[config.mk]
export PLATFORM = asap7
export DESIGN_NAME = quad_decoder
export DESIGN_NICKNAME = d
export VERILOG_FILES = /design/src/rtl/quad_pkg.sv /design/src/rtl/quad_channel.sv /design/src/rtl/quad_decoder.sv
export SDC_FILE = /design/constraint.sdc
export NUM_CORES = 1
export LEC_CHECK = 0
export BUFFER_PORTS_ARGS = -buffer_cell BUFx2_ASAP7_75t_R
export CORE_ASPECT_RATIO = 0.8
export CORE_MARGIN = 1
export CORE_UTILIZATION = 45
export CORNER = TC
export DETAILED_ROUTE_END_ITERATION = 16
export HOLD_SLACK_MARGIN = 10.0
export PLACE_DENSITY = 0.68
export SYNTH_ARGS = -nofsm -noshare
export SYNTH_HDL_FRONTEND = slang
export SYNTH_HIERARCHICAL = 1
export SYNTH_MINIMUM_KEEP_SIZE = 0
export SYNTH_SLANG_ARGS = --single-unit
[constraint.sdc]
# times in ps, capacitances in fF
create_clock -name clk -period 780 [get_ports clk]
set_input_delay 39 -clock clk [delete_from_list [all_inputs] [get_ports clk]]
set_output_delay 39 -clock clk [all_outputs]
set_load 1 [all_outputs]
[src/rtl/quad_pkg.sv]
// Shared types and helpers for the quadrature decoder.
//   ch_state_e  : per-channel state (StInit while filters settle, StTrack once decoding)
//   step_e      : classification of one debounced A/B transition
//   gray_step   : classify prev -> cur A/B pair; forward order is 00 -> 10 -> 11 -> 01 -> 00
//   steps_legal : accepted steps-per-detent ratios
package quad_pkg;

   typedef enum logic {
      StInit,
      StTrack
   } ch_state_e;

   typedef enum logic [1:0] {
      StepNone,
      StepFwd,
      StepRev,
      StepIllegal
   } step_e;

   // Arguments are {a, b}.
   function automatic step_e gray_step(input logic [1:0] prev, input logic [1:0] cur);
      step_e s;
      if (prev == cur) begin
         s = StepNone;
      end else if ((prev[1] != cur[1]) && (prev[0] != cur[0])) begin
         s = StepIllegal;
      end else begin
         case ({prev, cur})
            4'b0010, 4'b1011, 4'b1101, 4'b0100: s = StepFwd;
            default:                            s = StepRev;
         endcase
      end
      return s;
   endfunction

   function automatic bit steps_legal(input int unsigned steps);
      return (steps == 1) || (steps == 2) || (steps == 4);
   endfunction

endpackage

[src/rtl/quad_channel.sv]
// One encoder channel: pin synchronisers, three debounce filters (A, B, switch),
// INIT/TRACK FSM, signed sub-detent accumulator and bounded position register.
// Ports:
//   clk, rst_n          clock, asynchronous active-low reset
//   in_a, in_b, switch  raw pins
//   clr                 synchronous clear of pos, acc and err
//   up, down, press     one-cycle registered pulses
//   button              debounced switch level
//   pos                 position, POS_MIN..POS_MAX
//   err                 sticky illegal-transition flag
module quad_channel
   import quad_pkg::*;
#(
   parameter int unsigned SYNC_STAGES = 2,
   parameter int unsigned DEB_CYCLES  = 1000,
   parameter int unsigned STEPS       = 4,
   parameter int unsigned POS_W       = 8,
   parameter int unsigned POS_MIN     = 0,
   parameter int unsigned POS_MAX     = 255,
   parameter bit          WRAP        = 1'b0
) (
   input  logic             clk,
   input  logic             rst_n,
   input  logic             in_a,
   input  logic             in_b,
   input  logic             switch,
   input  logic             clr,
   output logic             up,
   output logic             down,
   output logic             button,
   output logic             press,
   output logic [POS_W-1:0] pos,
   output logic             err
);

   localparam int unsigned DebW     = (DEB_CYCLES > 1) ? $clog2(DEB_CYCLES) : 1;
   localparam logic [DebW-1:0] DebLast = DebW'(DEB_CYCLES - 1);
   localparam int unsigned InitLen  = SYNC_STAGES + DEB_CYCLES + 1;
   localparam int unsigned InitW    = $clog2(InitLen);
   localparam logic [InitW-1:0] InitLast = InitW'(InitLen - 1);
   localparam logic [POS_W-1:0] PosMin = POS_W'(POS_MIN);
   localparam logic [POS_W-1:0] PosMax = POS_W'(POS_MAX);
   // acc is 3-bit two's complement; the sum is taken one bit wider so +4 is representable.
   localparam logic [3:0] StepsUp = 4'(STEPS);
   localparam logic [3:0] StepsDn = 4'(16 - STEPS);

   // Pin index: 0 = A, 1 = B, 2 = switch.
   logic [2:0]                  pins;
   logic [2:0][SYNC_STAGES-1:0] sync_q, sync_d;
   logic [2:0]                  synced;
   logic [2:0][DebW-1:0]        deb_cnt_q, deb_cnt_d;
   logic [2:0]                  deb_q, deb_d;

   ch_state_e        state_q, state_d;
   logic [InitW-1:0] init_cnt_q, init_cnt_d;
   logic [1:0]       prev_q, prev_d;
   logic             prev_sw_q, prev_sw_d;
   logic [2:0]       acc_q, acc_d;
   logic [POS_W-1:0] pos_q, pos_d;
   logic             err_q, err_d;
   logic             up_q, up_d;
   logic             down_q, down_d;
   logic             press_q, press_d;

   logic [1:0] cur;
   step_e      step;
   logic [3:0] delta;
   logic [3:0] acc_sum;

   assign pins = {switch, in_b, in_a};
   assign cur  = {deb_q[0], deb_q[1]};

   // Synchronisers and debounce filters.
   always_comb begin
      sync_d    = sync_q;
      deb_cnt_d = '0;
      deb_d     = deb_q;
      synced    = '0;
      for (int p = 0; p < 3; p++) begin
         sync_d[p] = {sync_q[p][SYNC_STAGES-2:0], pins[p]};
         synced[p] = sync_q[p][SYNC_STAGES-1];
         if (synced[p] != deb_q[p]) begin
            if (deb_cnt_q[p] == DebLast) begin
               deb_d[p] = ~deb_q[p];
            end else begin
               deb_cnt_d[p] = deb_cnt_q[p] + DebW'(1);
            end
         end
      end
   end

   // Channel FSM, accumulator and position.
   always_comb begin
      state_d    = state_q;
      init_cnt_d = init_cnt_q;
      prev_d     = prev_q;
      prev_sw_d  = prev_sw_q;
      acc_d      = acc_q;
      pos_d      = pos_q;
      err_d      = err_q;
      up_d       = 1'b0;
      down_d     = 1'b0;
      press_d    = 1'b0;
      step       = gray_step(prev_q, cur);
      delta      = 4'd0;
      acc_sum    = 4'd0;

      case (state_q)
         StInit: begin
            if (init_cnt_q == InitLast) begin
               init_cnt_d = '0;
               prev_d     = cur;
               prev_sw_d  = deb_q[2];
               state_d    = StTrack;
            end else begin
               init_cnt_d = init_cnt_q + InitW'(1);
            end
         end
         StTrack: begin
            prev_d    = cur;
            prev_sw_d = deb_q[2];
            press_d   = deb_q[2] & ~prev_sw_q;
            if (step == StepFwd) begin
               delta = 4'b0001;
            end else if (step == StepRev) begin
               delta = 4'b1111;
            end
            acc_sum = {acc_q[2], acc_q} + delta;
            if (step == StepIllegal) begin
               err_d = 1'b1;
               acc_d = '0;
            end else if ((step == StepFwd) || (step == StepRev)) begin
               if (acc_sum == StepsUp) begin
                  up_d  = 1'b1;
                  acc_d = '0;
                  if (pos_q == PosMax) begin
                     pos_d = WRAP ? PosMin : PosMax;
                  end else begin
                     pos_d = pos_q + POS_W'(1);
                  end
               end else if (acc_sum == StepsDn) begin
                  down_d = 1'b1;
                  acc_d  = '0;
                  if (pos_q == PosMin) begin
                     pos_d = WRAP ? PosMax : PosMin;
                  end else begin
                     pos_d = pos_q - POS_W'(1);
                  end
               end else begin
                  acc_d = acc_sum[2:0];
               end
            end
         end
         default: state_d = StInit;
      endcase

      // Clear overrides the datapath but leaves the pulse of a coincident detent intact.
      if (clr) begin
         pos_d = PosMin;
         acc_d = '0;
         err_d = 1'b0;
      end
   end

   always_ff @(posedge clk or negedge rst_n) begin
      if (!rst_n) begin
         sync_q     <= '0;
         deb_cnt_q  <= '0;
         deb_q      <= '0;
         state_q    <= StInit;
         init_cnt_q <= '0;
         prev_q     <= '0;
         prev_sw_q  <= 1'b0;
         acc_q      <= '0;
         pos_q      <= PosMin;
         err_q      <= 1'b0;
         up_q       <= 1'b0;
         down_q     <= 1'b0;
         press_q    <= 1'b0;
      end else begin
         sync_q     <= sync_d;
         deb_cnt_q  <= deb_cnt_d;
         deb_q      <= deb_d;
         state_q    <= state_d;
         init_cnt_q <= init_cnt_d;
         prev_q     <= prev_d;
         prev_sw_q  <= prev_sw_d;
         acc_q      <= acc_d;
         pos_q      <= pos_d;
         err_q      <= err_d;
         up_q       <= up_d;
         down_q     <= down_d;
         press_q    <= press_d;
      end
   end

   assign up     = up_q;
   assign down   = down_q;
   assign press  = press_q;
   assign button = deb_q[2];
   assign pos    = pos_q;
   assign err    = err_q;

endmodule

[src/rtl/quad_decoder.sv]
// Multi-channel quadrature decoder: NUM_CH independent quad_channel instances.
// Ports:
//   clk, rst_n              clock, asynchronous active-low reset
//   in_a, in_b, switch      raw encoder pins, one bit per channel
//   clr                     per-channel synchronous clear
//   up, down, press         per-channel one-cycle pulses
//   button                  per-channel debounced switch level
//   pos                     packed positions, channel i at [i*POS_W +: POS_W]
//   err                     per-channel sticky illegal-transition flag
module quad_decoder
   import quad_pkg::*;
#(
   parameter int unsigned NUM_CH      = 2,
   parameter int unsigned SYNC_STAGES = 2,
   parameter int unsigned DEB_CYCLES  = 1000,
   parameter int unsigned STEPS       = 4,
   parameter int unsigned POS_W       = 8,
   parameter int unsigned POS_MIN     = 0,
   parameter int unsigned POS_MAX     = 255,
   parameter bit          WRAP        = 1'b0
) (
   input  logic                    clk,
   input  logic                    rst_n,
   input  logic [NUM_CH-1:0]       in_a,
   input  logic [NUM_CH-1:0]       in_b,
   input  logic [NUM_CH-1:0]       switch,
   input  logic [NUM_CH-1:0]       clr,
   output logic [NUM_CH-1:0]       up,
   output logic [NUM_CH-1:0]       down,
   output logic [NUM_CH-1:0]       button,
   output logic [NUM_CH-1:0]       press,
   output logic [NUM_CH*POS_W-1:0] pos,
   output logic [NUM_CH-1:0]       err
);

   if (!steps_legal(STEPS)) begin : g_bad_steps
      $error("quad_decoder: STEPS must be 1, 2 or 4");
   end

   for (genvar i = 0; i < NUM_CH; i++) begin : g_ch
      quad_channel #(
         .SYNC_STAGES (SYNC_STAGES),
         .DEB_CYCLES  (DEB_CYCLES),
         .STEPS       (STEPS),
         .POS_W       (POS_W),
         .POS_MIN     (POS_MIN),
         .POS_MAX     (POS_MAX),
         .WRAP        (WRAP)
      ) u_ch (
         .clk    (clk),
         .rst_n  (rst_n),
         .in_a   (in_a[i]),
         .in_b   (in_b[i]),
         .switch (switch[i]),
         .clr    (clr[i]),
         .up     (up[i]),
         .down   (down[i]),
         .button (button[i]),
         .press  (press[i]),
         .pos    (pos[i*POS_W +: POS_W]),
         .err    (err[i])
      );
   end

endmodule
==> run metrics, run 1 <==
status=finished clean; drt via density=slightly below 7; Leak Pwr=89.97 nW; unique cell type count in the Yosys netlist=37; Worst Skew=5.892 ps; most numerous cell in the Yosys netlist=DFFASRHQNx1; area of the multi-input gates=46.57 sq um; type of the most critical hold path=primary input to register; Cell Rows=49; die area=294.0 sq um; Initial Util=between 40% and 50%; flop2flop setup slack=290 ps; Worst IR Drop VDD=0.001213 V; Post-synth top cells=DFFASRHQNx1 (136), INVx1 (73), NAND2x1 (65); Max Slew Vio Count=0; Final period util=between 60% and 70%; die height=15.54 um; critical setup path kind=register to register; mapped cell area=103.1 sq um; measured slew at the worst slew-check pin=239.6 ps; Die W=18.92 um; Setup crit start kind=register; clk sinks=between 100 and 150; ANT nets after route=0; Num CTS Buffers=17; H-tree levels=4; largest net degree at the start of global routing=79; Seq/Total Area, Yosys=50.01%; synthesized area per cell=0.1514 sq um; CTS tree=done; FILL cells=1174; Yosys warnings=34; Port Buffers=35; DR DRC count=0; Clock Latency Late Sink=roughly 84 ps; Total Wirelength=1613 um; Fmax=2.043 GHz; Fin. Hold Viols=0; share of cells above drive strength 1=27.17%; Ports=36; Max Root-Sink Buffers=2; crit-path max FO=7; hold depth=4; final setup fails=0; 1st-pass router iterations=4; crit path DAT=approximately 550 ps; Critical Path Slowest Stage Cell=DFFASRHQNx1; Worst R2R End=g_ch[0].u_ch/pos[1]; Nets=899; number of global-route vias before repair=~6k; max_cap viols=0; wire per inst=1.619 um; Placer Congestion=roughly 0.54; Synth Register Bits=~140; Post-CTS Setup Bufs=0; RSZ-0062 raised after global routing=false; vias post-DR=~6.7k; hold_sp=clr[0]; top cell type's share of synthesized area=50.01%; DRC marker count from the first detailed-route iteration=202; DP Worst Slack=296.5 ps; area grow syn2layout=16.94%; top post-synthesis cells by area=DFFASRHQNx1 (50%), NAND2x1 (5.5%), AND3x1 (5.3%), XOR2x2 (3.9%), OR3x1 (3.6%); first-pass GRT wire length=~2700 um; most area-hungry cell type in the Yosys netlist=DFFASRHQNx1; Worst EP required=843 ps; Core Area=~220 sq um; total track usage=around 7%; setup TNS=0 ps; Power Dens Cells=roughly 3000 nW/um^2; Synth Flop Type=DFFASRHQNx1; clk slew on worst S/H paths=15 ps; setup ws final=290.4 ps; Syn Inst Count=681; Reg area=51.55 sq um; Hold EP=g_ch[0].u_ch/acc_q[0]; clock root buffer master=BUFx4; hold_ws=13.52 ps; crit-path cells=XNOR2x2, XNOR2x2, OR2x2, FAx1, FAx1, OR5x1, NOR2x1, OA21x2, AO32x2; cell depth of the worst flop-to-flop path=9; asr flop ratio synth=between 90% and 100%; fin crit period=approximately 490 ps; Reg2Reg Launch Point=g_ch[0].u_ch/deb_q[0]; remaining global-route overflow=0; Crit. End Element=register; crit-path max cell delay=84 ps; Ant. Diodes=0; post-DP HPWL=1108 um; Slew headroom=25.11%
[sequential cells by signal (all words and copies together), names as in the netlist]
name and flops:
g_ch.u_ch/deb_cnt_q 60, g_ch.u_ch/init_cnt_q 20, g_ch.u_ch/pos 16, g_ch.u_ch/acc_q 6, g_ch.u_ch/deb_q 6, g_ch.u_ch/sync_d 6
g_ch.u_ch/sync_q 6, g_ch.u_ch/prev_q 4, g_ch.u_ch/down 2, g_ch.u_ch/err 2, g_ch.u_ch/press 2, g_ch.u_ch/prev_sw_q 2
g_ch.u_ch/state_q 2, g_ch.u_ch/up 2
[worst max-delay path by stage]
| stage | slack [ps] | to | cells past startpoint | startpoint |
|---|---|---|---|---|
| global placement | 309 | g_ch[0].u_ch/pos[1] | 9 | g_ch[0].u_ch/deb_q[0] |
| floorplan | 332 | g_ch[1].u_ch/pos[6] | 9 | g_ch[1].u_ch/deb_q[1] |
| global route | 280 | g_ch[0].u_ch/pos[2] | 9 | g_ch[0].u_ch/deb_q[0] |
| finish | 290 | g_ch[0].u_ch/pos[1] | 9 | g_ch[0].u_ch/deb_q[0] |
| CTS | 294 | g_ch[0].u_ch/pos[1] | 9 | g_ch[0].u_ch/deb_q[0] |
| detailed placement | 297 | g_ch[0].u_ch/pos[6] | 9 | g_ch[0].u_ch/deb_q[0] |
[cells by family after synthesis]
| group | count (synthesis) | synth area share [%] |
|---|---|---|
| AO/OA/AOI/OAI | 104 | 11.09 |
| buffers and inverters | 93 | 4.738 |
| XOR/XNOR | 44 | 6.859 |
| flip-flops | 136 | 50.01 |
| other | 2 | 0.08485 |
| AND/OR/NAND/NOR | 298 | 26.43 |
| adder cells (fa/ha/maj) | 4 | 0.7920 |
[per-stage QoR]
stage                     cells  util, %  power [mW]  cell area, sq um
after floorplan             815        -      0.1458             109.0
after global placement      929    50.60      0.1516             112.8
after detailed placement    929    50.60      0.1518             112.8
after CTS                   994    54.02      0.3597             120.4
after global routing        996    54.09      0.3677             120.6
final                       996    54.09      0.3571             120.6
[where the power goes]
part | internal, mW | switching (mW)
sequential | 0.126 | 0.00356
combinational | 0.00849 | 0.0133
clock | 0.120 | 0.0857
[layout make-up]
| type | count | share of cell area [%] |
|---|---|---|
| Clock buffer | 24 | 3.652 |
| Sequential cell | 136 | 42.76 |
| Inverter | 73 | 2.648 |
| Multi-Input combinational cell | 450 | 38.63 |
| Tap cell | 98 | 2.370 |
| Clock inverter | 8 | 0.5926 |
| Timing Repair Buffer | 71 | 4.414 |
| Tie cell | 136 | 4.934 |
[placed cells by master, fill, tap and decap left out, types with 16 or more instances in the layout]
master	count
AND2x2	34
AND3x1	62
AO21x1	28
BUFx10	20
BUFx2	71
DFFASRHQNx1	136
INVx1	73
NAND2x1	65
NOR2x1	16
OA21x2	24
OR2x2	27
OR3x1	43
OR4x1	26
TIEHIx1	136
XNOR2x2	18
XOR2x2	25
[repair_timing]
action	4_1_cts	5_1_grt
hold buffers	33	2
endpoints found under the hold margin	74	3
setup endpoints to repair	0	0
[worst max-delay path, delay by kind of cell (launching register included)]
kind | cells | cell delay, ps
adder cells (fa/ha/maj) | 2 | 120
AND/OR/NAND/NOR | 3 | 114
XOR/XNOR | 2 | 89
flip-flops | 1 | 84
AO/OA/AOI/OAI | 2 | 61
[layer usage]
metal  GRT usage (%)  routed length (um)  vias up
M4             1.846                  97       38
M7                 0                   0        -
M3             12.93                 770      269
M6                 0                   0        0
M2             17.14                 708     3807
M1                 -                   -     2582
M5             1.983                  36        0
Power figures use the tool's default switching activity.
==> inputs of run 2 (changes only) <==
==> constraint.sdc (replaced) <==
# times in ps, capacitances in fF
create_clock -name clk -period 495 [get_ports clk]
set_input_delay 24.75 -clock clk [delete_from_list [all_inputs] [get_ports clk]]
set_output_delay 24.75 -clock clk [all_outputs]
set_load 1 [all_outputs]
==> run 2 against run 1 <==
Net effect:
- die area did not move
- clock skew is 0.22 ps higher
- combinational power up 61%
- worst setup slack got worse by 260 ps
- clock power increased by 63%
- sequential cell count unchanged
- critical endpoint is now g_ch[0].u_ch/pos[6]
- largest cell class unchanged
==> run metrics, run 2 (synthesis gave the netlist of run 1 again) <==
flop2flop setup slack=29 ps; Worst IR Drop VDD=around 0.0025 V; number of global-route vias before repair=6107; Cell Rows=49; crit-path max cell delay=78 ps; DRC marker count from the first detailed-route iteration=214; crit-path cells=XNOR2x2, XNOR2x2, OR2x2, FAx1, FAx1, OR5x1, NOR2x1, OA211x2, AO32x1; first-pass GRT wire length=2803 um; Die W=18.92 um; area grow syn2layout=18.00%; crit path DAT=between 500 and 600 ps; Total Wirelength=about 1600 um; Core Area=222.9 sq um; top routing layer in use=M5; Placer Congestion=0.5518; Clock Latency Late Sink=85 ps; vias post-DR=around 6.7k; Final period util=94.16%; setup TNS=0 ps; post-DP HPWL=1099 um; share of cells above drive strength 1=28.13%; FILL cells=1176; Max Root-Sink Buffers=2; crit-path leading delay family=simple AND/OR/NAND/NOR gates; Reg with most FFs=g_ch.u_ch/deb_cnt_q; final setup fails=0; largest net degree at the start of global routing=between 50 and 60; drt via density=approximately 6.7; fin util=between 50% and 60%; WL M2=714 um; Reg2Reg Launch Point=g_ch[0].u_ch/prev_q[0]; max_cap viols=0; Power Dens Cells=4719 nW/um^2; Critical Path Slowest Stage Cell=FAx1; Crit. End Element=register; Setup crit start kind=register; Fmax=2.145 GHz; max reg flops=60; clk slew on worst S/H paths=15 ps; Worst R2R End=g_ch[0].u_ch/pos[6]; Fin. Hold Viols=0; cell depth of the worst flop-to-flop path=9; Reg area=between 50 and 60 sq um; Num CTS Buffers=17; die height=15.54 um; Post-CTS Setup Bufs=0; most frequent cells in the layout=DFFASRHQNx1 (136), TIEHIx1 (136), BUFx2 (77), INVx1 (73), NAND2x1 (65); DR DRC count=0; clk sinks=136; Routed M4 length=109 um; area of the multi-input gates=between 40 and 50 sq um; RSZ-0062 raised after global routing=false; Worst EP required=approximately 560 ps; measured slew at the worst slew-check pin=174.3 ps; crit-path max FO=7; wire per inst=1.599 um; Port Buffers=35; total track usage=7.039%; fin crit period=466.1 ps; die area=just under 300 sq um; ANT nets after route=0; Nets=911; critical setup path kind=register to register; H-tree levels=4; type of the most critical hold path=primary input to asynchronous set/reset pin; Ports=36; CTS tree=done; status=finished clean; Ant. Diodes=0; Buf/Inv on CP=0; Slew headroom=a little under half; Initial Util=46.25%; Leak Pwr=91.75 nW; Max Slew Vio Count=0; M3 routed WL=756 um; clock root buffer master=BUFx4; 1st-pass router iterations=4; remaining global-route overflow=0; Worst Skew=6.108 ps
-- run 2: how the worst max path moves through the flow --
| stage | startpoint | endpoint | slack (ps) | cells after the start |
|---|---|---|---|---|
| after floorplan | g_ch[1].u_ch/deb_q[1] | g_ch[1].u_ch/pos[6] | 47 | 9 |
| after global placement | g_ch[0].u_ch/prev_q[0] | g_ch[0].u_ch/pos[2] | 41 | 9 |
| after detailed placement | g_ch[0].u_ch/prev_q[0] | g_ch[0].u_ch/pos[1] | 33 | 9 |
| after CTS | g_ch[0].u_ch/prev_q[0] | g_ch[0].u_ch/pos[1] | 28 | 9 |
| after global routing | g_ch[0].u_ch/prev_q[0] | g_ch[0].u_ch/pos[1] | 12 | 9 |
| final | g_ch[0].u_ch/prev_q[0] | g_ch[0].u_ch/pos[6] | 29 | 9 |
-- run 2: final cells by class --
class	count	share of cell area (%)
Clock buffer	24	3.811
Clock inverter	8	0.5513
Inverter	73	2.625
Multi-Input combinational cell	450	38.28
Sequential cell	136	42.38
Tap cell	98	2.349
Tie cell	136	4.890
Timing Repair Buffer	83	5.117
-- run 2: timing repair --
| item | 4_1_cts | 5_1_grt |
|---|---|---|
| endpoints found under the setup margin | 0 | 0 |
| endpoints found under the hold margin | 118 | 0 |
| resized for setup | 0 | 0 |
| hold buffers | 42 | 0 |
-- run 2: worst reg2reg max path, stage by stage, from the launching register on --
cell	delay [ps]
DFFASRHQNx1	71
XNOR2x2	41
XNOR2x2	46
OR2x2	30
FAx1	36
FAx1	78
OR5x1	56
NOR2x1	29
OA211x2	35
AO32x1	24
-- run 2: per-layer routing --
metal | track usage, % | vias up
M6 | 0 | 0
M1 | - | 2605
M2 | 18.05 | 3783
M7 | 0 | -
M3 | 13.00 | 297
M5 | 1.801 | 0
M4 | 1.846 | 33
-- run 2: stage by stage --
step | cells | worst slack, ps | hold WS (ps) | power [mW] | instance area [sq um]
after floorplan | 815 | 47.06 | 3.587 | 0.2297 | 109.0
after global placement | 934 | 40.75 | 30.20 | 0.2390 | 113.3
after detailed placement | 934 | 33.32 | 30.23 | 0.2393 | 113.3
after CTS | 1008 | 27.54 | 11.51 | 0.5783 | 121.7
after global routing | 1008 | 11.86 | 12.09 | 0.5929 | 121.7
final | 1008 | 28.89 | 9.969 | 0.5741 | 121.7
-- run 2: report_power, final --
| part | switching [mW] | total (mW) | internal [mW] |
|---|---|---|---|
| Combinational | 0.0213 | 0.0353 | 0.0140 |
| Clock | 0.135 | 0.334 | 0.199 |
| Sequential | 0.00565 | 0.205 | 0.199 |
| Total | 0.162 | 0.574 | 0.412 |
==> inputs of run 3 (changes only) <==
--- a/config.mk
+++ b/config.mk
@@ -10,6 +10,7 @@
 export CORE_MARGIN = 1
 export CORE_UTILIZATION = 45
 export CORNER = TC
+export CTS_BUF_LIST = BUFx2_ASAP7_75t_R BUFx4_ASAP7_75t_R BUFx8_ASAP7_75t_R
 export DETAILED_ROUTE_END_ITERATION = 16
 export HOLD_SLACK_MARGIN = 10.0
 export PLACE_DENSITY = 0.68
==> run 3 against run 2 <==
Net effect:
- worst setup slack improved by 2.1 ps
- highest routed layer unchanged
- critical path depth unchanged
- wire length down 0.12%
- critical endpoint unchanged
==> run metrics, run 3 (synthesis gave the netlist of run 1 again) <==
status=finished clean; M3 routed WL=758 um; RSZ-0062 raised after global routing=false; Initial Util=46.25%; DRC marker count from the first detailed-route iteration=around 180; Port Buffers=35; DR DRC count=0; Placer Congestion=roughly 0.55; crit path DAT=521 ps; 1st-pass router iterations=4; Slew headroom=28.78%; Cell Rows=49; drt via density=6.741; ANT nets after route=0; clk slew on worst S/H paths=17 ps; critical setup path kind=register to register; Pwr Total=0.4998 mW; share of cells above drive strength 1=27.89%; type of the most critical hold path=primary input to asynchronous set/reset pin; Crit. End Element=register; remaining global-route overflow=0; die height=15.54 um; clock root buffer master=BUFx4; largest net degree at the start of global routing=85; Max Root-Sink Buffers=2; vias post-DR=6775; Reg with most FFs=g_ch.u_ch/deb_cnt_q; Leak Pwr=roughly 89 nW; Power Dens Cells=around 4200 nW/um^2; Net Sw Power=0.1569 mW; CTS tree=done; logic gate share of total power=under 10%; Ant. Diodes=0; H-tree levels=4; setup TNS=0 ps; Core Area=~220 sq um; max_cap viols=0; internal power=0.3429 mW; Num CTS Buffers=17; final setup fails=0; FILL cells=1175; crit-path max FO=7; Ports=36; clock share of power=~52%; clk sinks=136; Total Wirelength=approximately 1600 um; wire per inst=1.602 um; Net Sw Frac=31.38%; most frequent cells in the layout=DFFASRHQNx1 (136), TIEHIx1 (136), BUFx2 (74), INVx1 (73), NAND2x1 (65); Clock Latency Late Sink=78 ps; post-DP HPWL=around 1100 um; number of global-route vias before repair=6101; Worst Skew=4.991 ps; Seq pwr share=40.9%; measured slew at the worst slew-check pin=227.9 ps; Worst EP required=552 ps; total track usage=6.994%; Worst IR Drop VDD=0.002307 V; Fin. Hold Viols=0; Fmax=2.155 GHz; Post-CTS Setup Bufs=0; Setup crit start kind=register; Max Slew Vio Count=0; die area=294.0 sq um; Routed M4 length=110 um; top routing layer in use=M5; Nets=between 900 and 1k; max reg flops=60; area grow syn2layout=16.63%; fin crit period=464.0 ps; WL M2=709 um; Die W=18.92 um; first-pass GRT wire length=roughly 2800 um; Final period util=93.74%
-- run 3: cell types whose count changed in the layout (fill, tap and decap cells not counted) --
cell    previous run  this run
BUFx8              1        17
BUFx10            21         0
BUFx2             77        74
INVx2              0         5
-- run 3: repair_timing --
item,CTS,global route
resized for setup,0,0
hold buffers,35,4
hold endpoints to repair,115,4
-- run 3: power by group through the flow --
stage / Sequential [mW] / Combinational (mW) / Clock [mW]
after global routing: 0.205 / 0.0376 / 0.276
after detailed placement: 0.209 / 0.0300 / 0
after global placement: 0.209 / 0.0297 / 0
after floorplan: 0.209 / 0.0211 / 0
final: 0.204 / 0.0349 / 0.261
after CTS: 0.204 / 0.0344 / 0.264
-- run 3: final timing paths --
check	from	to	slack, ps	cells after the start
max in group asynchronous	rst_n	g_ch[0].u_ch/deb_cnt_q[14]	353	4
min	rst_n	g_ch[1].u_ch/prev_sw_q	13	3
max	g_ch[0].u_ch/prev_q[0]	g_ch[0].u_ch/pos[6]	31	9
min reg2reg	g_ch[0].u_ch/sync_d[5]	g_ch[0].u_ch/sync_q[5]	46	1
max reg2reg	g_ch[0].u_ch/prev_q[0]	g_ch[0].u_ch/pos[6]	31	9
min in group clk	in_a[1]	g_ch[1].u_ch/sync_d[1]	15	5
-- run 3: area by class of cell --
class,instances,area (sq um),share of cell area (%)
flip-flops and latches,136,51.55,42.88
multi-input cells,450,46.57,38.73
repair buffers,80,6.007,4.996
tie cells,136,5.949,4.947
inverters,73,3.193,2.656
clock buffers,19,3.149,2.619
well taps,98,2.858,2.377
clock inverters,13,0.9623,0.8003
-- run 3: per-layer routing --
| metal | vias up | track usage, % |
|---|---|---|
| M7 | - | 0 |
| M6 | 0 | 0 |
| M5 | 0 | 1.885 |
| M4 | 31 | 1.806 |
| M3 | 309 | 12.87 |
| M2 | 3836 | 17.93 |
| M1 | 2599 | - |
-- run 3: metrics by stage --
stage | hold WS, ps | util [%] | instances | cell area [sq um] | setup slack (ps)
3_3_place_gp | 30.20 | 50.82 | 934 | 113.3 | 40.75
5_1_grt | 10.32 | 53.94 | 1005 | 120.2 | 14.05
2_1_floorplan | 3.587 | - | 815 | 109.0 | 47.06
6_report | 12.87 | 53.94 | 1005 | 120.2 | 31.00
4_1_cts | 10.32 | 53.81 | 1001 | 120.0 | 30.14
3_5_place_dp | 30.23 | 50.82 | 934 | 113.3 | 33.32
-- run 3: critical path: stages, from the launching register on --
cell         delay, ps
DFFASRHQNx1         72
XNOR2x2             40
XNOR2x2             46
OR2x2               29
FAx1                36
FAx1                76
OR5x1               56
NOR2x1              29
OA211x2             34
AO32x1              24
